## src/rtl/pb_conditioner.sv

```systemverilog
// Pushbutton conditioner: two-flop synchronizer, per-button stability-count debounce,
// one-cycle press pulses and a highest-index keycode/strobe encoder.
module pb_conditioner #(
    parameter int WIDTH    = 21,
    parameter int DEBOUNCE = 3
) (
    input  logic             hz100,
    input  logic             reset,
    input  logic [WIDTH-1:0] pb,
    output logic [WIDTH-1:0] pb_clean,
    output logic [WIDTH-1:0] pb_press,
    output logic [4:0]       key_code,
    output logic             key_strobe
);

    localparam int            CW       = $clog2(DEBOUNCE + 1);
    localparam logic [CW-1:0] CNT_LAST = CW'(DEBOUNCE - 1);

    logic [WIDTH-1:0] s1, s2;
    logic [WIDTH-1:0] clean_nxt;
    logic [WIDTH-1:0] rise;
    logic [CW-1:0]    cnt     [WIDTH];
    logic [CW-1:0]    cnt_nxt [WIDTH];
    logic [4:0]       code_nxt;

    // NOTE: every output of this block gets a default before any branch, so no latches form.
    always_comb begin
        clean_nxt = pb_clean;
        code_nxt  = key_code;
        for (int i = 0; i < WIDTH; i++) begin
            cnt_nxt[i] = '0;
            if (s2[i] != pb_clean[i]) begin
                if (cnt[i] == CNT_LAST) begin
                    clean_nxt[i] = s2[i];
                end else begin
                    cnt_nxt[i] = cnt[i] + CW'(1);
                end
            end
        end
        rise = clean_nxt & ~pb_clean;
        // Ascending scan: the highest newly pressed index overwrites lower ones.
        for (int i = 0; i < WIDTH; i++) begin
            if (rise[i]) begin
                code_nxt = 5'(i);
            end
        end
    end

    // NOTE: state updates use non-blocking assignments so every flop samples pre-edge values.
    always_ff @(posedge hz100 or posedge reset) begin
        if (reset) begin
            s1         <= '0;
            s2         <= '0;
            pb_clean   <= '0;
            pb_press   <= '0;
            key_code   <= '0;
            key_strobe <= 1'b0;
            // NOTE: the counter array is reset too, so a count in progress never survives reset.
            for (int i = 0; i < WIDTH; i++) begin
                cnt[i] <= '0;
            end
        end else begin
            s1         <= pb;
            s2         <= s1;
            pb_clean   <= clean_nxt;
            pb_press   <= rise;
            key_code   <= code_nxt;
            key_strobe <= |rise;
            for (int i = 0; i < WIDTH; i++) begin
                cnt[i] <= cnt_nxt[i];
            end
        end
    end

endmodule

```

## config.mk

```make
export PLATFORM = ihp-sg13g2
export DESIGN_NAME = pb_conditioner
export DESIGN_NICKNAME = d
export VERILOG_FILES = /design/src/rtl/pb_conditioner.sv
export SDC_FILE = /design/constraint.sdc
export NUM_CORES = 1
export LEC_CHECK = 0
export ABC_AREA = 1
export BUFFER_PORTS_ARGS = -buffer_cell sg13g2_buf_2
export CAP_MARGIN = 20
export CELL_PAD_IN_SITES_DETAIL_PLACEMENT = 0
export CELL_PAD_IN_SITES_GLOBAL_PLACEMENT = 1
export CORE_MARGIN = 20
export CORE_UTILIZATION = 47
export DETAILED_ROUTE_END_ITERATION = 16
export GPL_TIMING_DRIVEN = 0
export HOLD_SLACK_MARGIN = 0.06
export PLACE_DENSITY_LB_ADDON = 0.1
export REMOVE_ABC_BUFFERS = 1
export SETUP_SLACK_MARGIN = 0.05
export SLEW_MARGIN = 10
export SYNTH_ARGS = -nofsm -noshare
export SYNTH_HDL_FRONTEND = slang
export SYNTH_SLANG_ARGS = --single-unit
```

## constraint.sdc

```tcl
create_clock -name hz100 -period 3.43 [get_ports hz100]
set_input_delay 0 -clock hz100 [delete_from_list [all_inputs] [get_ports hz100]]
set_output_delay 0 -clock hz100 [all_outputs]
set_load 0.05 [all_outputs]
```

### Word-level counts from Yosys, hierarchy flattened

Cells that the tools add are included.

* register bits: 132
* bits in latches: 0
* bits in writable memories: 0
* ROM bits: 0
* input bits: 23
* logic and storage cells: 199
* memories: 0

* add/sub/neg operators: 21
* $mul: 0
* div/mod/pow operators: 0
* magnitude comparators: 0
* equality and inequality tests: 42
* shifts and indexed selects: 0
* multiplexer cells: 105
* bitwise logic cells: 2
* reduce and logical (&&, ||, !) cells: 2

Operators by type and width (number)
* 5-bit 2-to-1 mux: 21
* 2-bit 2-to-1 mux: 42
* 2-bit by 1-bit adder with 2-bit output (second input constant): 21
* 2-bit equality test (second input constant): 21
* 1-bit 2-to-1 mux: 42
* 21-bit bitwise AND: 1
* 1-bit != test: 21
* 21-bit inverter: 1
* 21-bit nonzero test: 1
* 21-bit OR reduction: 1

### Logic depth before layout (Yosys ltp)

Gate-level depths: netlist of the first run.

* depth after elaboration: 25
* gate-level depth with buffers: 17
* gate-level depth less buffers: 17

### Worst setup path after synthesis of the first run

Ideal clock, no wire load.

* kind: register to register
* from: reg pb_clean[6]
* to: reg key_code[1]
* setup time: 0.127 ns
* data arrival time: 1.031 ns
* setup slack: 2.271 ns
* cell stages (with the launch flop): 15
* path buffers: 0
* clock period less this slack: 1.159 ns
* cell sequence: dfrbpq_1 -> inv_1 -> nand2_1 -> nor2b_2 -> nor2_2 -> nand2b_1 -> o21ai_1 -> nand2_1 -> nand2_1 -> nand2_1 -> nand2_1 -> nand2_1 -> nand2_1 -> nand2_1 -> o21ai_1

* cells in the longest elaborated chain, start to end: 18

RTL lines
* start: declaration: line 10 `output logic [WIDTH-1:0] pb_clean,`
* start signal: assignment: line 65 `pb_clean <= clean_nxt;`
* 1-bit 2-to-1 mux or 1-bit != test (tied branches): line 33, 32
* 1-bit 2-to-1 mux: line 32 `if (s2[i] != pb_clean[i]) begin`
* 21-bit bitwise AND (*): line 40 `rise = clean_nxt & ~pb_clean;`
* named net rise[6]: line 21 `logic [WIDTH-1:0] rise;`
* 5-bit 2-to-1 mux (15 in a row): line 43 `if (rise[i]) begin`
* end signal: assignment: line 67 `key_code <= code_nxt;`
* end: declaration: line 12 `output logic [4:0] key_code,`

Mark *: on every way through the listed nets, which the timed path passes. The rest lies on a longest branch.
A chain may end at the register's enable or synchronous reset.

### Worst setup path in the final report of the first run

* from: reg cnt[35] (netlist name)
* to: reg key_code[1]

* cells in the longest elaborated chain, start to end: 22

RTL lines
* start: declaration: line 22 `logic [CW-1:0] cnt [WIDTH];`
* start signal: indexed assignment: line 70 `cnt[i] <= cnt_nxt[i];`
* 2-bit equality test (*): line 33 `if (cnt[i] == CNT_LAST) begin`
* 1-bit 2-to-1 mux (*): line 33
* 1-bit 2-to-1 mux (*): line 32
* 21-bit bitwise AND (*): line 40
* named net rise[3]: line 21
* 5-bit 2-to-1 mux (18 in a row): line 43

Marked as above.

==> results of run 1 <==
-- synth_stat cells --
library cell,number,area share
inv_1,53,0.033
xnor2_1,21,0.035
nor2b_2,9,0.013
nor2_2,11,0.014
dfrbpq_1,132,0.73
o21ai_1,24,0.025
nand2b_1,2,0.0021
and3_2,2,0.0029
a21o_1,1,0.0014
nand2_2,22,0.027
nor2_1,19,0.016
inv_4,1,0.0012
and2_1,1,0.0010
nand2_1,27,0.022
nor2b_1,9,0.0093
a21oi_1,5,0.0051
inv_2,5,0.0041
nand3_1,2,0.0021
nor3_1,43,0.044
nor3_2,4,0.0074
nor4_1,1,0.0012
a21oi_2,1,0.0016
-- layout make-up --
class	count	area [um^2]
timing repair buffer	135	1488
clock inverter	4	21.77
inverter	59	335.7
fill	883	6909
clock buffer	49	856.4
multi-input combinational	204	2021
sequential	132	6467
-- state kept, by name, summed over array words and instances (netlist names) --
signal,flops
s2,21
cnt,42
s1,21
pb_press,21
key_strobe,1
pb_clean,21
key_code,5
-- metal layers --
metal / vias up / GRT usage / share of wire
Metal1: 1732 / - / -
Metal5: - / 0 / 0
Metal2: 1296 / 0.1518 / 0.57
Metal4: 0 / 0 / 0.011
Metal3: 8 / 0.08866 / 0.42
-- cells by family after synthesis --
logic type | Yosys count
xor+xnor | 21
compound gates | 31
simple gates | 152
buf+inv | 59
flops | 132
-- tightest hold or removal path: stages --
cell and delay [ps]:
buf_2 60, inv_1 40, buf_1 130, buf_1 140
-- per-stage QoR --
step	utilization	hold WS (ps)	cell area [um^2]
after floorplan	-	32.23	8823
after global placement	0.5226	90.93	9458
after detailed placement	0.5318	91.09	9625
after CTS	0.6182	74.26	11190
after global routing	0.6182	81.09	11190
final	0.6182	74.11	11190
-- final timing paths --
| kind | start | slack (ps) | endpoint | depth (start not counted) |
|---|---|---|---|---|
| worst max-delay path | cnt[35] | 2260 | key_code[1] | 13 |
| worst min-delay path | reset | 70 | s2[10] | 4 |
| worst max register to register | cnt[35] | 2260 | key_code[1] | 13 |
| worst min register to register | s1[19] | 190 | s2[19] | 0 |
| max in group asynchronous | reset | 2780 | cnt[1] | 6 |
| min in group hz100 | s1[19] | 190 | s2[19] | 0 |
-- power breakdown --
| group | switching, W | internal, W | total [W] |
|---|---|---|---|
| clock network | 0.000410 | 0.000694 | 0.00110 |
| logic | 0.000631 | 0.000382 | 0.00101 |
| registers | 0.000182 | 0.00262 | 0.00280 |
| total | 0.00122 | 0.00370 | 0.00492 |
==> results.toml, run 1 <==
[setup_path]
start_kind = "flop"
crit_top_cell = "nand2_1"
critPathTopFamily = "simple AND/OR/NAND/NOR gates"
criticalPathCategory = "reg -> reg"
required_ps = 3720
cp_max_fo = 3
worst_ep_arrival_time_ps = 1460
crit_chain = "nor2b_2 -> nand3_1 -> inv_2 -> nor2_1 -> o21ai_1 -> nand2_1 -> nand2_1 -> nand2_1 -> nand2_1 -> nand2_1 -> nand2_1 -> nand2_1 -> o21ai_1"
slowest_delay_ps = 190
end_kind = "flop"
critPathBufInv = 1
cpMaxStageDelayCell = "dfrbpq_1"

[yosys]
synthCells = 395
postSynthAreaPerCell_um2 = 22.34
ys_ff_latch = 132
synth_xor_area_frac = 0.03455
netlist_area_um2 = 8823
synth_comb_area_leader = "simple AND/OR/NAND/NOR gates"
ys_seq_area_frac = 0.7329
synthSimpleGateAreaFrac = 0.1616
yosysWarnings = 1
synth_compound_area_frac = 0.03290
synth.area.mux_share = 0
synth_cell_types = 22

[sta]
post-route-period-util = 0.3400
setup_viol = 0
rsz0062_at_grt = "no"
slew_viol_final = 0
fin_setup_tns_ps = 0
drv_fanout = 1
max_freq_ghz = 0.8575
setup_slack_ps = 2264
skew_ps = 8.357
worstMarginPinSlew_ps = 226.7
relSlewSlack = 0.9096
finalCriticalPeriod_ps = 1166
report.final.hold_viol_count = 0

[detailed_routing]
metal2_length_um = 7358
wl_metal4_um = 141
drc = 0
ant_nets = 0
finalWirelength_um = 12910
viasPerCell = 5.208
vias = 3036
drt_iter0_drc = 113
drtPass1Iterations = 4
wl_per_cell_um = 22.14
dr_wl_metal3_um = 5410

[placed_design]
place_ws_ps = 2239
io_buffers = 70
gp_congestion = 0.5003
dp_cells = 488
dp_hpwl_um = 9081

[clock_tree]
cts_tree = "built"
postCtsSetupRepairBufs = 0
cts_resized = 0
cts_inserted_buffers = 49
cts.sinks = 132
clk_pin_slew_ps = 40
h-tree-depth = 5
clkLatencyLatePin_ps = 420
clockBufferDepth = 3
hold_buffers = 42
root_buffer = "buf_4"

[grt]
grt_pass1_vias = 3399
grt_max_degree = 17
overflow = 0
grt_first_pass_wirelength_um = 20790
grt_usage = 0.05824
antenna_found_initial = 0

[worst_hold_path]
hp-class = "in -> async"

[flow_run]
max-cap-violations = 0

[finish]
nets = 604
most-common-layout-cells = "dfrbpq_1, buf_2, inv_1"
drive_gt1_frac = 0.2985
area_growth_pct = 26.81
layoutNonFillerInstCount = 583
insertedDiodeCount = 0
final_common_cell = "dfrbpq_1"

[die]
taps = 0
die-area_um2 = 31330
die_w_um = 177.0
core-area_um2 = 18100
die_y_um = 177.0
std_cell_rows = 35
start_util = 0.4875
boundaryPins = 71

[power_and_ir_drop]
power_leakage_nw = 515.7
fin_total_pwr_w = 0.004921
p_per_area_nw_per_um2 = 439.8
ir_drop_uv = 8998

[run_status]
violations = "fanout limit"
status = "finished with violations"
No activity file was read; power rests on OpenSTA's default activity.
==> run 2, diff against run 1 <==
--- a/config.mk
+++ b/config.mk
@@ -5,7 +5,7 @@
 export SDC_FILE = /design/constraint.sdc
 export NUM_CORES = 1
 export LEC_CHECK = 0
-export ABC_AREA = 1
+export ABC_AREA = 0
 export BUFFER_PORTS_ARGS = -buffer_cell sg13g2_buf_2
 export CAP_MARGIN = 20
 export CELL_PAD_IN_SITES_DETAIL_PLACEMENT = 0
==> constraint.sdc (replaced) <==
create_clock -name hz100 -period 1.08 [get_ports hz100]
set_input_delay 0 -clock hz100 [delete_from_list [all_inputs] [get_ports hz100]]
set_output_delay 0 -clock hz100 [all_outputs]
set_load 0.05 [all_outputs]
==> run 2 against run 1 <==
Net effect:
- the flow finishes with violations (fanout limit, setup timing)
- sequential share of layout area decreased by 0.49 points
- worst hold slack improved by 83 ps
- clock-buffer cell count unchanged
- largest power group unchanged
- highest routed layer unchanged
==> results.toml, run 2 <==
[run_status]
status = "finished with violations"
violations = "fanout limit, setup timing"

[setup_path]
end_kind = "flop"
reg2reg_to = "cnt[26]"
cp_max_fo = 2
start_kind = "flop"
cpMaxStageDelayCell = "dfrbpq_1"
startpoint = "cnt[27]"
crit_chain = "buf_1 -> buf_1 -> buf_1 -> buf_1 -> buf_1 -> buf_1 -> buf_1 -> buf_1 -> buf_1 -> buf_1 -> buf_1 -> buf_2 -> nor3_2"
required_ps = 1380
crit_top_cell = "buf_1"
slowest_delay_ps = 180
worst_ep_arrival_time_ps = 1510
critPathCapture = "cnt[26]"
regToRegSetupSlack_ps = -130
r2r-start = "cnt[27]"
criticalPathCategory = "reg -> reg"
reg2reg_depth = 13

[sta]
report.final.hold_viol_count = 0
finalCriticalPeriod_ps = 1215
drv_fanout = 1
setup_viol = 7
skew_ps = 10.00
relSlewSlack = 0.9034
worstMarginPinSlew_ps = 242.1
rsz0062_at_grt = "yes"
max_freq_ghz = 0.8234
setup_slack_ps = -134.5
post-route-period-util = 1.125
slew_viol_final = 0

[placed_design]
dp_hpwl_um = 9302
gp_congestion = 0.4977
place_ws_ps = -289.4
io_buffers = 70
placed_area_um2 = 9455

[yosys]
yosysWarnings = 1
yosys.area.top_type = "dfrbpq_1"
synth_top_area_share = 0.7461
ys_top_cells_by_count = "dfrbpq_1, nor3_1, inv_1"
ys_ff_latch = 132
ys_seq_area_frac = 0.7461
postSynthAreaPerCell_um2 = 24.42
synthTopCellsByArea = "dfrbpq_1, nor3_1, xnor2_1"
synth_cell_types = 26
synth_most_common_cell = "dfrbpq_1"
netlist_area_um2 = 8667
synthCells = 355
synth_top_flop_cell = "dfrbpq_1"

[detailed_routing]
viasPerCell = 5.475
drtPass1Iterations = 4
drt_iter0_drc = 94
wl_per_cell_um = 24.18
vias = 3126
finalWirelength_um = 13810
ant_nets = 0
drc = 0

[clock_tree]
clkLatencyLatePin_ps = 430
root_buffer = "buf_4"
clockBufferDepth = 3
cts_tree = "built"
clk_pin_slew_ps = 40
cts.sinks = 132
h-tree-depth = 5
cts_inserted_buffers = 49

[power_and_ir_drop]
power_leakage_nw = 499.6
p_per_area_nw_per_um2 = 1421
ir_drop_uv = 19850

[finish]
regMostFlops = "cnt"
final_core_util = 0.6307
largest_reg_flops = 42
most-common-layout-cells = "dfrbpq_1, buf_2, inv_1, buf_1, nor3_1"
area_growth_pct = 30.31
insertedDiodeCount = 0
nets = 592
final_area_um2 = 11290
final_common_cell = "dfrbpq_1"
drive_gt1_frac = 0.2434

[grt]
grt_max_degree = 17
grt_usage = 0.06212
antenna_found_initial = 0
grt_first_pass_wirelength_um = 21690
overflow = 0
grt_pass1_vias = 3363

[die]
boundaryPins = 71
core-area_um2 = 17910
die_w_um = 175.8
std_cell_rows = 35
start_util = 0.4840
die_y_um = 175.8
taps = 0
die-area_um2 = 30910

[worst_hold_path]
hp-class = "in -> async"

[flow_run]
max-cap-violations = 0
[run 2: cell count changes after synthesis, moves of 8 or more]
cell	delta
o21ai_1	-11
inv_1	-10
nor2_1	-16
nand2_2	-22
nor2_2	-11
nand2_1	-10
nand3b_1	+8
nor2b_1	+17
mux2_1	+16
nor2b_2	-8
[run 2: routing by layer]
layer	GRT usage	routed length, um
Metal4	0	111
Metal3	0.09979	6070
Metal2	0.1551	7625
Metal5	0	0
[run 2: worst min-delay path by stage]
stage               start    end  slack (ps)  cells after the start
global route        reset  s2[3]         170                      4
floorplan           pb[0]  s1[0]          30                      0
global placement    pb[9]  s1[9]          90                      1
CTS                 reset  s2[3]         170                      4
detailed placement  pb[1]  s1[1]          90                      1
finish              reset  s2[3]         160                      4
[run 2: power by group]
group          total [W]  internal (W)  switching [W]
logic            0.00354       0.00150        0.00204
registers        0.00897       0.00839       0.000582
clock network    0.00354       0.00221        0.00133
[run 2: stage by stage]
stage / power [W] / setup TNS [ps] / hold WS (ps) / std cells
after global placement: 0.01225 / -287550 / 90.86 / 425
after global routing: 0.01678 / -1571 / 171.6 / 571
after floorplan: 0.01138 / -183360 / 32.23 / 355
after detailed placement: 0.01230 / -2117 / 90.98 / 446
final: 0.01605 / -763.8 / 157.0 / 571
after CTS: 0.01605 / -450.6 / 172.1 / 559
[run 2: logic make-up after synthesis]
logic type,after synthesis,share of synthesized area
flops,132,0.7461
simple gates,116,0.1250
buf+inv,44,0.02784
compound gates,25,0.03013
xor+xnor,21,0.03517
mux,17,0.03580
[run 2: cell type report]
| class | count | area, um^2 |
|---|---|---|
| repair buffers | 163 | 1704 |
| flip-flops and latches | 132 | 6472 |
| fillers | 847 | 6613 |
| inverters | 44 | 241.3 |
| clock inverters | 4 | 21.77 |
| multi-input cells | 179 | 1999 |
| clock buffers | 49 | 856.4 |
[run 2: what timing repair did]
item                       in CTS  in global routing
setup buffers                  18                 12
gates resized for setup         8                  5
hold buffers                   42                  0
setup endpoints to repair       6                  6
pin swaps                      17                  5
gates cloned                    0                  0
hold endpoints to repair       21                  0
[run 2: worst max-delay path, delay by kind of cell (launching register included)]
family | cells | cell delay, ps
flip-flops | 1 | 180
AND/OR/NAND/NOR | 1 | 90
buffers and inverters | 12 | 830
==> run 3, diff against run 2 <==
--- a/config.mk
+++ b/config.mk
@@ -10,6 +10,7 @@
 export CAP_MARGIN = 20
 export CELL_PAD_IN_SITES_DETAIL_PLACEMENT = 0
 export CELL_PAD_IN_SITES_GLOBAL_PLACEMENT = 1
+export CORE_ASPECT_RATIO = 1.2
 export CORE_MARGIN = 20
 export CORE_UTILIZATION = 47
 export DETAILED_ROUTE_END_ITERATION = 16
==> run 3 against run 2 <==
Net effect:
- the run still ends with fanout limit, setup timing unresolved
- total power rose by 15%
- register-to-register slack got worse by 20 ps
- clock skew fell by 3.4 ps
- die area rose by 0.14%
- worst setup slack got worse by 22 ps
- sequential cell count did not move
- clock power rose by 72%
- clock-buffer cell count did not move
- cell count fell by 4.4%
- utilization rose by 2.2 points
- global-route usage rose by 0.050 points
- largest power group unchanged
==> results.toml, run 3 (synthesized netlist as in run 2, its figures left out) <==
[run_status]
status = "finished with violations"
violations = "fanout limit, setup timing"

[detailed_routing]
drtPass1Iterations = 4
vias = 3002
drc = 0
metal2_length_um = 7568
wl_metal4_um = 91
ant_nets = 0
dr_wl_metal3_um = 5973
wl_per_cell_um = 24.97
drt_iter0_drc = 150
viasPerCell = 5.498
finalWirelength_um = 13630

[finish]
final_common_cell = "dfrbpq_1"
drive_gt1_frac = 0.2564
regMostFlops = "cnt"
insertedDiodeCount = 0
largest_reg_flops = 42
nets = 567
layoutNonFillerInstCount = 546
final_core_util = 0.6527
most-common-layout-cells = "dfrbpq_1, buf_2, inv_1"
area_growth_pct = 33.43

[grt]
grt_max_degree = 17
antenna_found_initial = 0
grt_usage = 0.06262
grt_pass1_vias = 3233
grt_first_pass_wirelength_um = 21390
overflow = 0

[setup_path]
reg2reg_to = "key_code[0]"
slowest_delay_ps = 190
start_kind = "flop"
required_ps = 1310
cp_max_fo = 2
startpoint = "cnt[37]"
r2r-start = "cnt[37]"
end_kind = "flop"
cpMaxStageDelayCell = "dfrbpq_2"
worstSetupPathDepth = 7
critPathBufInv = 0
critPathTopFamily = "compound AO/OA/AOI/OAI gates"
critPathCapture = "key_code[0]"
reg2reg_depth = 7
regToRegSetupSlack_ps = -160
worst_ep_arrival_time_ps = 1470
criticalPathCategory = "reg -> reg"
crit_chain = "nor2b_2 -> nand3b_1 -> a221oi_1 -> o21ai_1 -> a21o_1 -> a221oi_1 -> o21ai_1"

[clock_tree]
cts_tree = "built"
clkLatencyLatePin_ps = 360
root_buffer = "buf_8"
h-tree-depth = 5
clockBufferDepth = 3
cts_inserted_buffers = 49
clk_pin_slew_ps = 20
cts.sinks = 132

[power_and_ir_drop]
p_per_area_nw_per_um2 = 1602
power_leakage_nw = 487.1
fin_total_pwr_w = 0.01853
ir_drop_uv = 32220

[placed_design]
place_ws_ps = -280.7
gp_congestion = 0.5117
dp_hpwl_um = 9566
dp_cells = 446
io_buffers = 70

[sta]
setup_viol = 6
finalCriticalPeriod_ps = 1236
rsz0062_at_grt = "yes"
skew_ps = 6.620
drv_fanout = 1
relSlewSlack = 0.8861
report.final.hold_viol_count = 0
slew_viol_final = 0
hold-worst-slack_ps = 95.81
setup_slack_ps = -156.2
max_freq_ghz = 0.8089
post-route-period-util = 1.145
worstMarginPinSlew_ps = 285.6

[die]
core-area_um2 = 17720
boundaryPins = 71
taps = 0
die-area_um2 = 30950
start_util = 0.4891
std_cell_rows = 38
die_w_um = 164.0
die_y_um = 188.8

[worst_hold_path]
hp-class = "in -> async"

[flow_run]
max-cap-violations = 0
-- run 3: how the worst min path moves through the flow --
stage | end | depth (start not counted) | startpoint | slack (ps)
after floorplan | s1[0] | 0 | pb[0] | 30
after global placement | s1[6] | 1 | pb[6] | 90
after detailed placement | s1[17] | 1 | pb[17] | 90
after CTS | s1[17] | 2 | pb[17] | 80
after global routing | s1[17] | 2 | pb[17] | 80
final | pb_press[11] | 3 | reset | 100
-- run 3: per-stage QoR --
| step | instance area [um^2] | setup TNS, ps |
|---|---|---|
| 6_report | 11570 | -573.3 |
| 2_1_floorplan | 8667 | -183360 |
| 5_1_grt | 11570 | -1181 |
| 3_3_place_gp | 9302 | -288410 |
| 3_5_place_dp | 9455 | -2425 |
| 4_1_cts | 11490 | -576.1 |
-- run 3: power by group --
part | switching (W) | internal [W]
registers | 0.000582 | 0.00841
clock network | 0.00171 | 0.00439
logic | 0.00202 | 0.00142
-- run 3: metal layers --
layer | vias to the layer above | global-route usage | part of all wire
Metal1 | 1677 | - | -
Metal2 | 1305 | 0.1594 | 0.56
Metal3 | 20 | 0.09725 | 0.44
Metal4 | 0 | 0 | 0.0067
Metal5 | - | 0 | 0
-- run 3: layout make-up --
type,instances,area (um^2)
clock buffers,49,1504
clock inverters,4,21.77
fillers,798,6154
inverters,44,243.1
multi-input cells,179,1992
flip-flops and latches,132,6474
repair buffers,138,1330
-- run 3: worst register-to-register path, stage by stage (launching register included) --
cell	delay (ps)
dfrbpq_2	190
nor2b_2	110
nand3b_1	150
a221oi_1	180
o21ai_1	100
a21o_1	130
a221oi_1	170
o21ai_1	90
-- run 3: what timing repair did --
action                                  4_1_cts  5_1_grt
endpoints found under the setup margin        6        6
endpoints found under the hold margin        21        0
hold buffers                                 21        0
gates resized for setup                       8        6
gates cloned                                  0        0
setup buffers                                19        7
pin swaps                                    16        8
